==> config.mk <==
export PLATFORM = ihp-sg13g2
export DESIGN_NAME = axi_lite_reg_file_slave
export DESIGN_NICKNAME = d
export VERILOG_FILES = /design/src/rtl/reg_file_pkg.sv /design/src/rtl/reg_file_addr_decoder.sv /design/src/rtl/axi_lite_reg_file_slave.sv
export SDC_FILE = /design/constraint.sdc
export NUM_CORES = 1
export LEC_CHECK = 0
export BUFFER_PORTS_ARGS = -buffer_cell sg13g2_buf_2
export CAP_MARGIN = 5
export CORE_UTILIZATION = 38
export CTS_BUF_LIST = sg13g2_buf_2
export DETAILED_ROUTE_END_ITERATION = 6
export PLACE_DENSITY = 0.85
export REMOVE_ABC_BUFFERS = 1
export SLEW_MARGIN = 30
export SYNTH_ARGS = -nofsm -noshare
export SYNTH_HDL_FRONTEND = slang
export SYNTH_SLANG_ARGS = --single-unit
==> constraint.sdc <==
create_clock -name clk -period 0.98 [get_ports clk]
set_clock_uncertainty 0.05 [all_clocks]
set_input_delay 0.098 -clock clk [delete_from_list [all_inputs] [get_ports clk]]
set_output_delay 0.098 -clock clk [all_outputs]
set_load 0.1 [all_outputs]
==> src/rtl/reg_file_pkg.sv <==
// Register-file map shared by the AXI-Lite slave and its address decoder:
// table layout, AXI response codes, slave FSM states and the address lookup.
package reg_file_pkg;

  localparam int REG_FILE_AXI_ADDR_WIDTH = 8;
  localparam int REG_FILE_NUM_REGISTERS  = 4;
  localparam int REG_FILE_ID_WIDTH       = $clog2(REG_FILE_NUM_REGISTERS);

  typedef logic [REG_FILE_ID_WIDTH-1:0] reg_file_id_t;

  typedef struct packed {
    logic                               entry_found;
    logic                               memory_mapped;
    logic                               trigger_on_write;
    logic                               clear_on_read;
    reg_file_id_t                       id;
    logic [REG_FILE_AXI_ADDR_WIDTH-1:0] addr;
  } reg_file_item_t;

  // Entry 3 is described in the map but has no storage behind the bus.
  localparam reg_file_item_t REG_MAP_TABLE [REG_FILE_NUM_REGISTERS] = '{
    '{entry_found: 1'b1, memory_mapped: 1'b1, trigger_on_write: 1'b0,
      clear_on_read: 1'b0, id: reg_file_id_t'(0), addr: 8'h00},
    '{entry_found: 1'b1, memory_mapped: 1'b1, trigger_on_write: 1'b1,
      clear_on_read: 1'b0, id: reg_file_id_t'(1), addr: 8'h04},
    '{entry_found: 1'b1, memory_mapped: 1'b1, trigger_on_write: 1'b0,
      clear_on_read: 1'b1, id: reg_file_id_t'(2), addr: 8'h08},
    '{entry_found: 1'b1, memory_mapped: 1'b0, trigger_on_write: 1'b0,
      clear_on_read: 1'b0, id: reg_file_id_t'(3), addr: 8'h0C}
  };

  localparam logic [1:0] AXI_RESP_OKAY   = 2'b00;
  localparam logic [1:0] AXI_RESP_SLVERR = 2'b10;

  typedef enum logic [1:0] {
    IDLE,
    WR_RESP,
    RD_WAIT,
    RD_RESP
  } reg_file_state_e;

  // Word-aligned address in, matching table entry out; all-zero item on a miss.
  function automatic reg_file_item_t reg_file_addr2item(input logic [63:0] addr);
    reg_file_item_t item;
    item = '0;
    for (int i = 0; i < REG_FILE_NUM_REGISTERS; i++) begin
      if (64'(REG_MAP_TABLE[i].addr) == addr) item = REG_MAP_TABLE[i];
    end
    return item;
  endfunction

endpackage

==> src/rtl/reg_file_addr_decoder.sv <==
// Combinational register-map lookup; the slave feeds it whichever of
// AWADDR/ARADDR is being granted this cycle.
module reg_file_addr_decoder
  import reg_file_pkg::*;
#(
  parameter int AXI_ADDR_WIDTH = REG_FILE_AXI_ADDR_WIDTH
) (
  input  logic [AXI_ADDR_WIDTH-1:0] addr,
  output logic                      hit,
  output reg_file_id_t              id,
  output logic                      trigger_on_write,
  output logic                      clear_on_read
);

  logic [63:0]    addr_aligned;
  reg_file_item_t item;

  always_comb begin
    addr_aligned     = 64'(addr) & ~64'h3;
    item             = reg_file_addr2item(addr_aligned);
    hit              = item.entry_found && item.memory_mapped &&
                       (64'(item.addr) == addr_aligned);
    id               = item.id;
    trigger_on_write = item.trigger_on_write;
    clear_on_read    = item.clear_on_read;
  end

endmodule

==> src/rtl/axi_lite_reg_file_slave.sv <==
// AXI-Lite slave in front of a register file: one transaction at a time,
// round-robin between read and write, single-cycle storage strobes.
module axi_lite_reg_file_slave
  import reg_file_pkg::*;
#(
  parameter int AXI_ADDR_WIDTH = REG_FILE_AXI_ADDR_WIDTH,
  parameter int AXI_DATA_WIDTH = 32
) (
  input  logic                              clk,
  input  logic                              rst,
  input  logic [AXI_ADDR_WIDTH-1:0]         s_axi_awaddr,
  input  logic                              s_axi_awvalid,
  output logic                              s_axi_awready,
  input  logic [AXI_DATA_WIDTH-1:0]         s_axi_wdata,
  input  logic [AXI_DATA_WIDTH/8-1:0]       s_axi_wstrb,
  input  logic                              s_axi_wvalid,
  output logic                              s_axi_wready,
  output logic [1:0]                        s_axi_bresp,
  output logic                              s_axi_bvalid,
  input  logic                              s_axi_bready,
  input  logic [AXI_ADDR_WIDTH-1:0]         s_axi_araddr,
  input  logic                              s_axi_arvalid,
  output logic                              s_axi_arready,
  output logic [AXI_DATA_WIDTH-1:0]         s_axi_rdata,
  output logic [1:0]                        s_axi_rresp,
  output logic                              s_axi_rvalid,
  input  logic                              s_axi_rready,
  output reg_file_id_t                      reg_id,
  output logic                              reg_wr_en,
  output logic [AXI_DATA_WIDTH-1:0]         reg_wr_data,
  output logic [AXI_DATA_WIDTH/8-1:0]       reg_wr_strb,
  output logic [REG_FILE_NUM_REGISTERS-1:0] reg_trigger,
  output logic                              reg_rd_en,
  output logic                              reg_rd_clear,
  input  logic [AXI_DATA_WIDTH-1:0]         reg_rd_data
);

  reg_file_state_e             state_q, state_d;
  logic                        last_grant_wr_q, last_grant_wr_d;
  logic                        rd_hit_q, rd_hit_d;
  logic [1:0]                  resp_q, resp_d;
  logic [AXI_DATA_WIDTH-1:0]   rdata_q, rdata_d;

  logic                        wr_elig, rd_elig, grant_wr, grant_rd;
  logic [AXI_ADDR_WIDTH-1:0]   dec_addr;
  logic                        dec_hit, dec_trig, dec_clear;
  reg_file_id_t                dec_id;

  // Grants are held off while rst is high so no handshake or strobe escapes.
  always_comb begin
    wr_elig  = (state_q == IDLE) && !rst && s_axi_awvalid && s_axi_wvalid;
    rd_elig  = (state_q == IDLE) && !rst && s_axi_arvalid;
    grant_wr = wr_elig && (!rd_elig || !last_grant_wr_q);
    grant_rd = rd_elig && !grant_wr;
    dec_addr = grant_rd ? s_axi_araddr : s_axi_awaddr;
  end

  reg_file_addr_decoder #(
    .AXI_ADDR_WIDTH (AXI_ADDR_WIDTH)
  ) u_decoder (
    .addr             (dec_addr),
    .hit              (dec_hit),
    .id               (dec_id),
    .trigger_on_write (dec_trig),
    .clear_on_read    (dec_clear)
  );

  always_comb begin
    state_d         = state_q;
    last_grant_wr_d = last_grant_wr_q;
    rd_hit_d        = rd_hit_q;
    resp_d          = resp_q;
    rdata_d         = rdata_q;
    s_axi_awready   = 1'b0;
    s_axi_wready    = 1'b0;
    s_axi_arready   = 1'b0;
    s_axi_bvalid    = 1'b0;
    s_axi_rvalid    = 1'b0;
    reg_wr_en       = 1'b0;
    reg_trigger     = '0;
    reg_rd_en       = 1'b0;
    reg_rd_clear    = 1'b0;
    reg_id          = dec_id;
    reg_wr_data     = s_axi_wdata;
    reg_wr_strb     = s_axi_wstrb;

    case (state_q)
      IDLE: begin
        if (grant_wr) begin
          s_axi_awready   = 1'b1;
          s_axi_wready    = 1'b1;
          reg_wr_en       = dec_hit;
          reg_trigger     = (dec_hit && dec_trig) ?
                            (REG_FILE_NUM_REGISTERS'(1) << dec_id) : '0;
          resp_d          = dec_hit ? AXI_RESP_OKAY : AXI_RESP_SLVERR;
          last_grant_wr_d = 1'b1;
          state_d         = WR_RESP;
        end else if (grant_rd) begin
          s_axi_arready   = 1'b1;
          reg_rd_en       = dec_hit;
          reg_rd_clear    = dec_hit && dec_clear;
          rd_hit_d        = dec_hit;
          resp_d          = dec_hit ? AXI_RESP_OKAY : AXI_RESP_SLVERR;
          last_grant_wr_d = 1'b0;
          state_d         = RD_WAIT;
        end
      end
      WR_RESP: begin
        s_axi_bvalid = 1'b1;
        if (s_axi_bready) state_d = IDLE;
      end
      // Storage returns data one cycle after reg_rd_en.
      RD_WAIT: begin
        rdata_d = rd_hit_q ? reg_rd_data : '0;
        state_d = RD_RESP;
      end
      RD_RESP: begin
        s_axi_rvalid = 1'b1;
        if (s_axi_rready) state_d = IDLE;
      end
      default: state_d = IDLE;
    endcase
  end

  assign s_axi_bresp = resp_q;
  assign s_axi_rresp = resp_q;
  assign s_axi_rdata = rdata_q;

  always_ff @(posedge clk) begin
    if (rst) begin
      state_q         <= IDLE;
      last_grant_wr_q <= 1'b0;
      rd_hit_q        <= 1'b0;
      resp_q          <= '0;
      rdata_q         <= '0;
    end else begin
      state_q         <= state_d;
      last_grant_wr_q <= last_grant_wr_d;
      rd_hit_q        <= rd_hit_d;
      resp_q          <= resp_d;
      rdata_q         <= rdata_d;
    end
  end

endmodule
Yosys cells after proc, flatten, opt, wreduce, memory -nomap -nowiden
Cells that the tools add are included.

Flip-flop bits (word level): 38. Logic and storage cells: 72. Input bits: 91. Output and inout bits: 86.

Reduce and logical (&&, ||, !) cells: 21. Bitwise logic cells: 1. Shift operators: 1. Equal/unequal tests: 10. Muxes and demuxes: 34.

Operators by type and width (number): 64-bit zero test (1); 14-bit two-way mux (4); 32-bit two-way mux (1); 1-bit two-way mux (17); 2-bit two-way mux (7); 2-bit by 6-bit == test with 1-bit output (first input constant) (2); 4-bit two-way mux (3); 1-bit logical AND (10); 8-bit == test (1); 8-bit two-way mux (1); 2-bit one-hot mux with 4 select lines (1); 1-bit by 6-bit == test with 1-bit output (first input constant) (1); 3-bit AND reduction (2); 2-bit == test (second input constant) (2); 1-bit zero test (4); 2-bit inequality test (second input constant) (2); 1-bit by 2-bit << shifter with 4-bit output (first input constant) (1); 3-bit inequality test (second input constant) (1); 2-bit by 1-bit == test with 1-bit output (second input constant) (1); 2-bit zero test (1); 2-bit AND reduction (1); 2-bit nonzero test (1); 1-bit logical OR (1); 1-bit NOT (1).

Logic depth before layout (Yosys ltp)
Gate-level depths: netlist of run 1.

Word-level depth: 20. Mapped depth: 5. Mapped depth without buffers: 5.

Modules after synthesis
Synthesis of run 1 repeated with hierarchy kept, for this count alone.

Cell total of the unflattened synthesis: 249. Area total of the unflattened synthesis: 3735.8 um^2.

By module, submodules not included: axi_lite_reg_file_slave (cells an instance 241, sequential area each 1812.6 um^2, area each 3643.3 um^2, instances 1); reg_file_addr_decoder (cells an instance 8, sequential area each 0.0 um^2, area each 92.5 um^2, instances 1).

Least setup slack after synthesis of run 1
Ideal clock, no wire load.

Path type: register to output. From: register state_q[1]. To: output port reg_rd_clear. Stages on the path, launching flop included: 6. Path slack: -896 ps. Data required time: 832 ps. Data arrival time: 1728 ps. Path buffers: 0. Path through: dfrbpq_1 nor2_2 nand3_1 inv_1 nand3_1 nor2_1.

Word-level cells in the longest chain between the ends: 20. Elaborated cells between the ends (all ways): 26. Classes of those cells: 4 x eq/ne; 8 x mux; 14 x reduce/logical.

Ends and longest elaborated chain: start: declaration (RTL line axi_lite_reg_file_slave.sv:38) `reg_file_state_e state_q, state_d;`; start signal: assignment (RTL line axi_lite_reg_file_slave.sv:137) `state_q <= state_d;`; 2-bit zero test (*) (RTL line axi_lite_reg_file_slave.sv:51, axi_lite_reg_file_slave.sv:52, axi_lite_reg_file_slave.sv:87); 1-bit logical AND (RTL line axi_lite_reg_file_slave.sv:51, axi_lite_reg_file_slave.sv:52); 1-bit logical AND (RTL line axi_lite_reg_file_slave.sv:52) `rd_elig = (state_q == IDLE) && !rst && s_axi_arvalid;`; 1-bit zero test (RTL line axi_lite_reg_file_slave.sv:53) `grant_wr = wr_elig && (!rd_elig || !last_grant_wr_q);`; 1-bit logical OR (RTL line axi_lite_reg_file_slave.sv:53); 1-bit logical AND (RTL line axi_lite_reg_file_slave.sv:53); 1-bit zero test (RTL line axi_lite_reg_file_slave.sv:54) `grant_rd = rd_elig && !grant_wr;`; 1-bit logical AND (RTL line axi_lite_reg_file_slave.sv:54); 8-bit two-way mux (RTL line axi_lite_reg_file_slave.sv:55) `dec_addr = grant_rd ? s_axi_araddr : s_axi_awaddr;`; 64-bit zero test (RTL line reg_file_pkg.sv:47) `if (64'(REG_MAP_TABLE[i].addr) == addr) item = REG_MAP_TABLE[i];`; 14-bit two-way mux (4 in series) (RTL line reg_file_pkg.sv:47); 1-bit logical AND (2 in series) (RTL line reg_file_addr_decoder.sv:21) `hit = item.entry_found && item.memory_mapped &&`; 1-bit logical AND (RTL line axi_lite_reg_file_slave.sv:101) `reg_rd_clear = dec_hit && dec_clear;`; 1-bit two-way mux (RTL line axi_lite_reg_file_slave.sv:98) `end else if (grant_rd) begin`; 1-bit two-way mux (RTL line axi_lite_reg_file_slave.sv:89) `if (grant_wr) begin`; 1-bit two-way mux (*) (RTL line axi_lite_reg_file_slave.sv:87) `case (state_q)`; end: declaration (RTL line axi_lite_reg_file_slave.sv:34) `output logic reg_rd_clear,`.

Mark *: on every way between the ends. The rest lies on a longest branch, timed or not.

Final worst setup path of run 1
From: register state_q[1]. To: register last_grant_wr_q.

Word-level cells in the longest chain between the ends: 10. Elaborated cells between the ends (all ways): 13. Classes of those cells: 1 x mux; 12 x reduce/logical.

Ends and longest elaborated chain: 2-bit zero test (*) (RTL line axi_lite_reg_file_slave.sv:51, axi_lite_reg_file_slave.sv:52, axi_lite_reg_file_slave.sv:87); 1-bit logical AND (RTL line axi_lite_reg_file_slave.sv:51, axi_lite_reg_file_slave.sv:52); 1-bit logical AND (RTL line axi_lite_reg_file_slave.sv:52); 1-bit zero test (RTL line axi_lite_reg_file_slave.sv:53); 1-bit logical OR (RTL line axi_lite_reg_file_slave.sv:53); 1-bit logical AND (RTL line axi_lite_reg_file_slave.sv:53); 1-bit zero test (RTL line axi_lite_reg_file_slave.sv:54); 1-bit logical AND (RTL line axi_lite_reg_file_slave.sv:54); 2-bit nonzero test (no source line); 2-bit AND reduction (no source line); end signal: assignment (RTL line axi_lite_reg_file_slave.sv:138) `last_grant_wr_q <= last_grant_wr_d;`; end: declaration (RTL line axi_lite_reg_file_slave.sv:39) `logic last_grant_wr_q, last_grant_wr_d;`.

Marks and branches as above. A chain may end at the register's enable or synchronous reset.

==> flow_metrics.py, run 1 <==
metrics = {
    "yosys": {
        "synth_top_cells_by_area": "dfrbpq_1 52%, buf_1 12%, a21oi_1 9.6%",
        "synth_top_area_share_pct": 51.6,
        "ys_ff_latch": 37,
        "yosys.area.top_type": "dfrbpq_1",
        "synthesis.area_mm2": 0.00351,
        "avgSynthCellArea_um2": 14.5,
        "synth_cell_types": 23,
        "synth_warnings": 1,
        "seq_area_frac_synth_pct": 51.6,
        "netlist_instances": 242,
    },
    "sta": {
        "period_share_pct": 140,
        "drv_fanout": 0,
        "worst_slew_pin_slew_ps": 261,
        "worst_slew_margin_rel_pct": 89.6,
        "setup_ws_ps": -397,
        "setup_viol": 46,
        "rsz0062_at_grt": "true",
        "slew_viol_final": 0,
        "hold_violations": 0,
        "fin_hold_ws_ps": 42.2,
        "max_freq_ghz": 0.726,
        "finalCriticalPeriod_ps": 1380,
    },
    "placement": {
        "place_congestion": 0.578,
        "dp_hpwl_mm": 8.72,
        "portBuffers": 95,
    },
    "finish": {
        "area_delta_synth_final_pct": 74.6,
        "nets": 529,
        "finish.utilization_pct": 67.9,
        "layout_commonest_cell": "buf_2",
        "drive_gt1_share_pct": 33.3,
        "nFillCells": 437,
        "layout_common_cells": "99 x buf_2, 54 x buf_1, 37 x nand2_1, 37 x tiehi",
        "diodes": 0,
    },
    "floorplanning": {
        "core.rowCount": 25,
        "fp.dieH_um": 131,
        "pin_count": 177,
        "die_area_mm2": 0.0172,
        "start_util_pct": 38.9,
        "die_x_um": 131,
        "core_area_mm2": 0.00903,
        "tap_cells": 0,
    },
    "global_route": {
        "track_usage_pct": 8.98,
        "grt_pass1_wl_mm": 16.5,
        "grt_overflow_total": 0,
        "grt_pass1_vias": 2356,
        "grt_max_degree": 9,
        "antenna_found_initial": 0,
    },
    "pwr": {
        "power_density_mw_per_mm2": 544,
        "static-leakage-power_nw": 239,
        "irDropWorstVdd_v": 0.00636,
        "power_mw": 3.34,
    },
    "detailed_routing": {
        "vias_per_cell": 5.31,
        "dr.pass1.iters": 5,
        "ant_nets": 0,
        "finalWirelength_mm": 11.7,
        "drt-initial-drc-count": 177,
        "wl_per_cell_um": 26.7,
        "drc_errors": 0,
        "vias": 2331,
    },
    "setup_path": {
        "worst_ep_arrival_time_ps": 1460,
        "critPathMaxFanout": 4,
        "path_class": "flop to flop",
        "required_ps": 1060,
        "crit_path_start_kind": "flop",
        "critPathCaptureType": "flop",
    },
    "cts": {
        "cts.path.max_buffers": 2,
        "cts_num_sinks": 37,
        "numCtsBuffers": 9,
        "htreeDepth": 3,
        "clk_latency_ps": 250,
        "cts_tree": "built",
        "clkTransAtPathRegs_ps": 70,
        "cts_root_buf": "buf_2",
    },
    "hold_path": {
        "hp-class": "input port to flop",
    },
    "outcome": {
        "status": "complete, but fails checks",
        "violations": "negative setup slack",
    },
    "run": {
        "cap_violations": 0,
    },
}
[cell families after synthesis]
group                  after synthesis  synth area share (%)
buffers and inverters               64                  12.9
other                                2                 0.413
muxes                                2                  1.03
DFF                                 37                  51.6
AOI/OAI and AO/OA                   41                  10.9
and+or+nand+nor                     96                  23.1
[per-stage QoR]
stage | setup TNS (ps) | cells | instance area [um^2] | setup slack (ps)
5_1_grt | -9820 | 439 | 6130 | -492
3_3_place_gp | -451 | 366 | 5070 | -64.3
2_1_floorplan | -17410 | 224 | 3380 | -896
3_5_place_dp | -1260 | 366 | 5070 | -113
6_report | -5810 | 439 | 6130 | -397
4_1_cts | -4280 | 425 | 5920 | -329
[final cells by class]
type	count	area [um^2]	area share, %
repair buffers	203	2580	42.0
flip-flops and latches	37	1820	29.6
multi-input cells	139	1290	21.0
tie cells	42	305	4.97
clock buffers	9	81.6	1.33
inverters	6	43.5	0.710
clock inverters	3	16.3	0.266
[report_power, final]
part | internal (mW) | switching, mW | total [mW]
registers | 2.05 | 0.00705 | 2.06
clock network | 0.190 | 0.347 | 0.537
logic | 0.381 | 0.360 | 0.741
[layer usage]
layer   wire length, um  global-route usage [%]  vias up
Metal5              596                    1.76        -
Metal4              396                       0       24
Metal3             4590                    12.4       84
Metal2             6150                    23.0     1079
Metal1                -                       -     1144
[registers in the layout (all words and copies together), names as in the netlist]
register / flops
state_q: 2
s_axi_rdata: 32
last_grant_wr_q: 1
rd_hit_q: 1
s_axi_bresp: 1
[synth_stat cells]
master	number
a21o_1	1
a21oi_1	37
a221oi_1	1
a22oi_1	1
and2_1	4
buf_1	58
dfrbpq_1	37
inv_1	6
mux2_1	2
nand2_1	40
nand2b_1	2
nand3_1	35
nand3b_1	2
nand4_1	2
nor2_1	2
nor2_2	1
nor2b_1	3
nor3_1	2
nor4_1	2
o21ai_1	1
or2_1	1
tiehi	1
tielo	1
[worst max-delay path, stage by stage (launching register included)]
cell,delay (ps)
dfrbpq_2,200
nor2_2,100
buf_2,100
buf_1,60
buf_1,70
buf_1,60
buf_1,70
buf_1,70
buf_1,60
buf_1,60
buf_1,60
buf_1,70
nand4_1,110
a21oi_1,90
[worst paths after layout]
path	depth (start not counted)	slack, ps	start	to
min	3	40	rst	s_axi_rdata[0]$_SDFFE_PP0P_
max reg2reg	13	-400	state_q[1]$_SDFFE_PP0P_	last_grant_wr_q$_SDFFE_PP0P_
max	13	-400	state_q[1]$_SDFFE_PP0P_	last_grant_wr_q$_SDFFE_PP0P_
min reg2reg	2	260	s_axi_rdata[23]$_SDFFE_PP0P_	s_axi_rdata[23]$_SDFFE_PP0P_
[what timing repair did]
action / 4_1_cts / 5_1_grt
gates cloned: 0 / 0
setup buffers: 16 / 16
gates resized for setup: 20 / 22
setup endpoints to repair: 42 / 47
hold buffers: 32 / 0
pin swaps: 24 / 25
endpoints found under the hold margin: 32 / 0
(Power assumes the default switching activity.)
==> run 2: changes to the inputs <==
--- a/config.mk
+++ b/config.mk
@@ -12,6 +12,7 @@
 export DETAILED_ROUTE_END_ITERATION = 6
 export PLACE_DENSITY = 0.85
 export REMOVE_ABC_BUFFERS = 1
+export SKIP_LAST_GASP = 1
 export SLEW_MARGIN = 30
 export SYNTH_ARGS = -nofsm -noshare
 export SYNTH_HDL_FRONTEND = slang
==> run 2 against run 1 <==
The run still ends with negative setup slack unresolved. Core utilization down 0.12 points. Worst hold slack worse by 2.2 ps. Non-clock buffer count unchanged. Sequential share of layout area up 0.053 points. First-iteration DRC count up 1.1%. Clock power about the same. Worst setup slack better by 0.53 ps. Maximum frequency about the same. Cell count unchanged. Die area unchanged. Clock-buffer cell count unchanged. Final area down 0.18%. Critical endpoint unchanged. Largest power group unchanged.
==> flow_metrics.py, run 2 (synthesis results as in run 1) <==
metrics = {
    "setup_path": {
        "r2r-start": "state_q[1]$_SDFFE_PP0P_",
        "worst-r2r-cell-count": 13,
        "path_class": "flop to flop",
        "worst_ep_arrival_time_ps": 1450,
        "worstReg2RegEnd": "last_grant_wr_q$_SDFFE_PP0P_",
        "critPathCaptureType": "flop",
        "critPathMaxFanout": 4,
        "crit_start": "state_q[1]$_SDFFE_PP0P_",
        "r2r_setup_slack_ps": -400,
        "crit_path_start_kind": "flop",
        "required_ps": 1060,
    },
    "finish": {
        "postLayoutCellArea_mm2": 0.00612,
        "nets": 529,
        "finish.utilization_pct": 67.8,
        "instances_no_fill": 439,
        "diodes": 0,
        "layout_common_cells": "98 x buf_2, 55 x buf_1, 38 x nand2_1",
        "drive_gt1_share_pct": 32.6,
        "layout_commonest_cell": "buf_2",
        "largest_register_ffs": 32,
        "area_delta_synth_final_pct": 74.3,
    },
    "sta": {
        "worst_slew_margin_rel_pct": 89.6,
        "tns_ps": -5770,
        "setup_ws_ps": -396,
        "finalCriticalPeriod_ps": 1380,
        "max_freq_ghz": 0.727,
        "hold_violations": 0,
        "worst_slew_pin_slew_ps": 261,
        "drv_fanout": 0,
        "rsz0062_at_grt": "true",
        "slew_viol_final": 0,
        "period_share_pct": 140,
        "setup_viol": 47,
    },
    "pwr": {
        "power_mw": 3.33,
        "static-leakage-power_nw": 240,
        "power_density_mw_per_mm2": 545,
        "irDropWorstVdd_v": 0.00636,
    },
    "global_route": {
        "track_usage_pct": 8.98,
        "grt_pass1_vias": 2356,
        "grt_pass1_wl_mm": 16.5,
        "grt_max_degree": 9,
        "grt_overflow_total": 0,
        "antenna_found_initial": 0,
    },
    "run": {
        "cap_violations": 0,
    },
    "cts": {
        "cts_tree": "built",
        "cts.path.max_buffers": 2,
        "clkTransAtPathRegs_ps": 70,
        "cts_num_sinks": 37,
        "htreeDepth": 3,
        "numCtsBuffers": 9,
        "cts_root_buf": "buf_2",
        "clk_latency_ps": 250,
    },
    "placement": {
        "placedInstanceArea_mm2": 0.00507,
        "place_congestion": 0.578,
        "portBuffers": 95,
        "dpl.cell_count": 366,
        "dp_hpwl_mm": 8.72,
    },
    "floorplanning": {
        "core.rowCount": 25,
        "die_x_um": 131,
        "pin_count": 177,
        "tap_cells": 0,
        "die_area_mm2": 0.0172,
        "core_area_mm2": 0.00903,
        "fp.dieH_um": 131,
        "start_util_pct": 38.9,
    },
    "hold_path": {
        "hold_depth": 3,
        "hold_end": "s_axi_rdata[0]$_SDFFE_PP0P_",
        "hp-class": "input port to flop",
        "worst_hold_startpoint": "rst",
    },
    "detailed_routing": {
        "drt-initial-drc-count": 179,
        "vias_per_cell": 5.30,
        "vias": 2325,
        "ant_nets": 0,
        "top_layer_used": "Metal5",
        "dr.pass1.iters": 4,
        "finalWirelength_mm": 11.7,
        "wl_metal3_mm": 4.59,
        "wl_per_cell_um": 26.7,
        "metal2_length_mm": 6.14,
        "wl_metal4_um": 399,
        "drc_errors": 0,
    },
    "outcome": {
        "status": "complete, but fails checks",
        "violations": "negative setup slack",
    },
}
[run 2: changes by cell type in the layout (fill, tap and decap cells not counted)]
| cell | delta |
|---|---|
| a21oi_1 | +1 |
| a21oi_2 | -1 |
| buf_1 | +1 |
| buf_2 | -1 |
| nand2_1 | +1 |
| nand2_2 | -1 |
[run 2: routing by layer]
| metal | up-vias | track usage (%) |
|---|---|---|
| Metal4 | 24 | 0 |
| Metal3 | 88 | 12.4 |
| Metal1 | 1145 | - |
| Metal2 | 1068 | 23.0 |
| Metal5 | - | 1.76 |
[run 2: what timing repair did]
item / 4_1_cts / 5_1_grt
gates cloned: 0 / 0
hold endpoints to repair: 32 / 0
pin swaps: 23 / 26
setup buffers: 16 / 16
hold buffers: 32 / 0
gates resized for setup: 20 / 19
setup endpoints to repair: 42 / 47
[run 2: final cells by class]
cell class              instances  area [um^2]
flip-flops and latches         37         1820
clock buffers                   9         81.6
clock inverters                 3         16.3
tie cells                      42          305
multi-input cells             139         1280
inverters                       6         43.5
fillers                       437         2910
repair buffers                203         2570
[run 2: through the flow]
| step | hold WS (ps) | worst slack, ps |
|---|---|---|
| 4_1_cts | 35.1 | -329 |
| 2_1_floorplan | 101 | -896 |
| 5_1_grt | 38.8 | -492 |
| 6_report | 40.0 | -396 |
| 3_5_place_dp | 147 | -113 |
| 3_3_place_gp | 147 | -64.3 |
[run 2: power by group]
group	switching, mW	internal (mW)	total (mW)
Sequential	0.00705	2.05	2.06
Combinational	0.359	0.380	0.739
Clock	0.347	0.190	0.537
[run 2: how the worst max path moves through the flow]
| stage | to | slack, ps | cells past startpoint |
|---|---|---|---|
| 5_1_grt | last_grant_wr_q$_SDFFE_PP0P_ | -490 | 13 |
| 2_1_floorplan | reg_rd_clear | -900 | 5 |
| 6_report | last_grant_wr_q$_SDFFE_PP0P_ | -400 | 13 |
| 4_1_cts | reg_trigger[1] | -330 | 7 |
| 3_3_place_gp | reg_trigger[1] | -60 | 6 |
| 3_5_place_dp | reg_trigger[1] | -110 | 7 |
[run 2: critical path: stages, from the launching register on]
cell and delay [ps]:
dfrbpq_2 200, nor2_2 100, buf_2 100, buf_1 60
buf_1 70, buf_1 60, buf_1 70, buf_1 70
buf_1 60, buf_1 60, buf_1 60, buf_1 70
nand4_1 110, a21oi_1 90
==> run 3: changes to the inputs <==
--- a/config.mk
+++ b/config.mk
@@ -5,15 +5,15 @@
 export SDC_FILE = /design/constraint.sdc
 export NUM_CORES = 1
 export LEC_CHECK = 0
-export BUFFER_PORTS_ARGS = -buffer_cell sg13g2_buf_2
 export CAP_MARGIN = 5
-export CORE_UTILIZATION = 38
+export CORE_UTILIZATION = 57
 export CTS_BUF_LIST = sg13g2_buf_2
 export DETAILED_ROUTE_END_ITERATION = 6
+export DONT_BUFFER_PORTS = 1
 export PLACE_DENSITY = 0.85
 export REMOVE_ABC_BUFFERS = 1
 export SKIP_LAST_GASP = 1
-export SLEW_MARGIN = 30
+export SLEW_MARGIN = 10
 export SYNTH_ARGS = -nofsm -noshare
 export SYNTH_HDL_FRONTEND = slang
 export SYNTH_SLANG_ARGS = --single-unit
==> run 3 against run 2 <==
The flow still finishes with violations (negative setup slack). Sequential power is essentially flat. Non-clock buffer count shrank 68. Cell count shrank 15%. Critical endpoint is now reg_wr_en. Largest cell class is now sequential cells. Maximum frequency grew 3.9%. Die area shrank 25%. Worst hold slack lost 10 ps. Flip-flop and latch count is the same.
==> flow_metrics.py, run 3 (synthesis results as in run 1) <==
metrics = {
    "finish": {
        "largest_register_ffs": 32,
        "drive_gt1_share_pct": 24.3,
        "area_delta_synth_final_pct": 52.2,
        "nets": 461,
        "layout_common_cells": "47 x buf_2, 38 x nand2_1, 37 x buf_1, 37 x dlygate4sd3_1, 37 x tiehi",
        "layout_commonest_cell": "buf_2",
        "diodes": 0,
    },
    "hold_path": {
        "hp-class": "input port to flop",
        "worst_hold_startpoint": "s_axi_awvalid",
    },
    "cts": {
        "clk_latency_ps": 240,
        "cts_tree": "built",
        "htreeDepth": 3,
        "cts.path.max_buffers": 2,
        "clkTransAtPathRegs_ps": 60,
        "numCtsBuffers": 9,
        "cts_root_buf": "buf_2",
        "cts_num_sinks": 37,
    },
    "detailed_routing": {
        "wl_metal4_mm": 1.02,
        "metal2_length_mm": 6.12,
        "drc_errors": 0,
        "vias_per_cell": 6.12,
        "vias": 2269,
        "dr.pass1.iters": 4,
        "ant_nets": 0,
        "wl_metal3_mm": 5.06,
        "wl_per_cell_um": 35.2,
        "finalWirelength_mm": 13.0,
        "drt-initial-drc-count": 161,
    },
    "placement": {
        "portBuffers": 0,
        "dp_hpwl_mm": 7.92,
        "place_congestion": 0.586,
    },
    "setup_path": {
        "crit_start": "state_q[0]$_SDFFE_PP0P_",
        "cp_num_buf_inv": 3,
        "r2r-start": "state_q[0]$_SDFFE_PP0P_",
        "crit_path_max_incr_delay_ps": 200,
        "path_class": "flop to primary output",
        "path_cells": "nor2_2 -> nand3_1 -> buf_4 -> buf_1 -> mux2_1 -> and2_1 -> buf_8",
        "critPathTopFamily": "buffers and inverters",
        "critPathCaptureType": "primary output",
        "worst_ep_arrival_time_ps": 1180,
        "critPathSlowestCell": "dfrbpq_1",
        "required_ps": 830,
        "crit_path_start_kind": "flop",
        "critPathMaxFanout": 5,
    },
    "global_route": {
        "grt_max_degree": 39,
        "grt_pass1_vias": 2246,
        "antenna_found_initial": 0,
        "grt_pass1_wl_mm": 17.8,
        "track_usage_pct": 13.7,
        "grt_overflow_total": 0,
    },
    "sta": {
        "setup_viol": 36,
        "hold_violations": 0,
        "period_share_pct": 135,
        "finalCriticalPeriod_ps": 1320,
        "worst_slew_pin_slew_ps": 302,
        "fin_hold_ws_ps": 30.0,
        "worst_slew_margin_rel_pct": 88.0,
        "drv_fanout": 0,
        "rsz0062_at_grt": "true",
        "slew_viol_final": 0,
        "setup_ws_ps": -345,
        "max_freq_ghz": 0.755,
    },
    "pwr": {
        "power_switching_mw": 0.675,
        "pwr-share-comb_pct": 18.3,
        "power_density_mw_per_mm2": 594,
        "power_frac_seq_pct": 64.8,
        "irDropWorstVdd_v": 0.00479,
        "power_mw": 3.18,
        "static-leakage-power_nw": 89.0,
        "internal_power_mw": 2.50,
        "power.share.clock_pct": 16.9,
        "swShare_pct": 21.2,
    },
    "floorplanning": {
        "core.rowCount": 20,
        "fp.dieH_um": 113,
        "pin_count": 177,
        "die_area_mm2": 0.0129,
        "tap_cells": 0,
        "start_util_pct": 59.7,
        "die_x_um": 113,
        "core_area_mm2": 0.00588,
    },
    "outcome": {
        "violations": "negative setup slack",
        "status": "complete, but fails checks",
    },
    "run": {
        "cap_violations": 0,
    },
}
[run 3: cell count changes in the layout (fill, tap and decap cells not counted), moves of 5 or more]
cell / delta
buf_2: -51
buf_1: -18
buf_16: -7
a21oi_1: -5
a21oi_2: +5
dlygate4sd3_1: +5
[run 3: final timing paths]
check / to / slack, ps / cells after the start
worst max-delay path: reg_wr_en / -340 / 7
worst min-delay path: state_q[0]$_SDFFE_PP0P_ / 30 / 2
worst max register to register: rd_hit_q$_SDFFE_PP0P_ / -310 / 13
worst min register to register: s_axi_rdata[14]$_SDFFE_PP0P_ / 260 / 2
[run 3: timing repair]
action,CTS,global route
pin swaps,7,11
resized for setup,23,15
setup buffers,18,1
hold buffers,37,0
endpoints found under the hold margin,37,0
endpoints found under the setup margin,41,48
[run 3: power by group through the flow]
| stage | Sequential (mW) | Combinational, mW | Clock (mW) |
|---|---|---|---|
| 2_1_floorplan | 2.14 | 0.179 | 0 |
| 3_3_place_gp | 2.09 | 0.367 | 0 |
| 3_5_place_dp | 2.09 | 0.372 | 0 |
| 4_1_cts | 2.06 | 0.535 | 0.529 |
| 5_1_grt | 2.05 | 0.613 | 0.598 |
| 6_report | 2.06 | 0.582 | 0.536 |
[run 3: metrics by stage]
step | worst slack (ps) | utilization (%) | instance area [um^2] | setup TNS (ps) | instances
2_1_floorplan | -896 | - | 3380 | -17410 | 224
3_3_place_gp | -54.5 | 71.9 | 4220 | -237 | 300
3_5_place_dp | -100 | 71.9 | 4220 | -885 | 300
4_1_cts | -319 | 89.0 | 5230 | -4260 | 365
5_1_grt | -437 | 90.9 | 5350 | -7140 | 371
6_report | -345 | 90.9 | 5350 | -3680 | 371
[run 3: layout make-up]
| class | instances | area, um^2 |
|---|---|---|
| clock buffer | 9 | 81.6 |
| timing repair buffer | 135 | 1790 |
| sequential | 37 | 1810 |
| clock inverter | 3 | 16.3 |
| fill | 171 | 533 |
| inverter | 6 | 39.9 |
| tie | 42 | 305 |
| multi-input combinational | 139 | 1300 |
[run 3: layer usage]
layer	track usage (%)	vias up	share of wire, %
Metal1	-	1007	-
Metal2	32.7	1052	47
Metal3	19.0	176	39
Metal4	1.09	34	7.8
Metal5	3.32	-	6.4
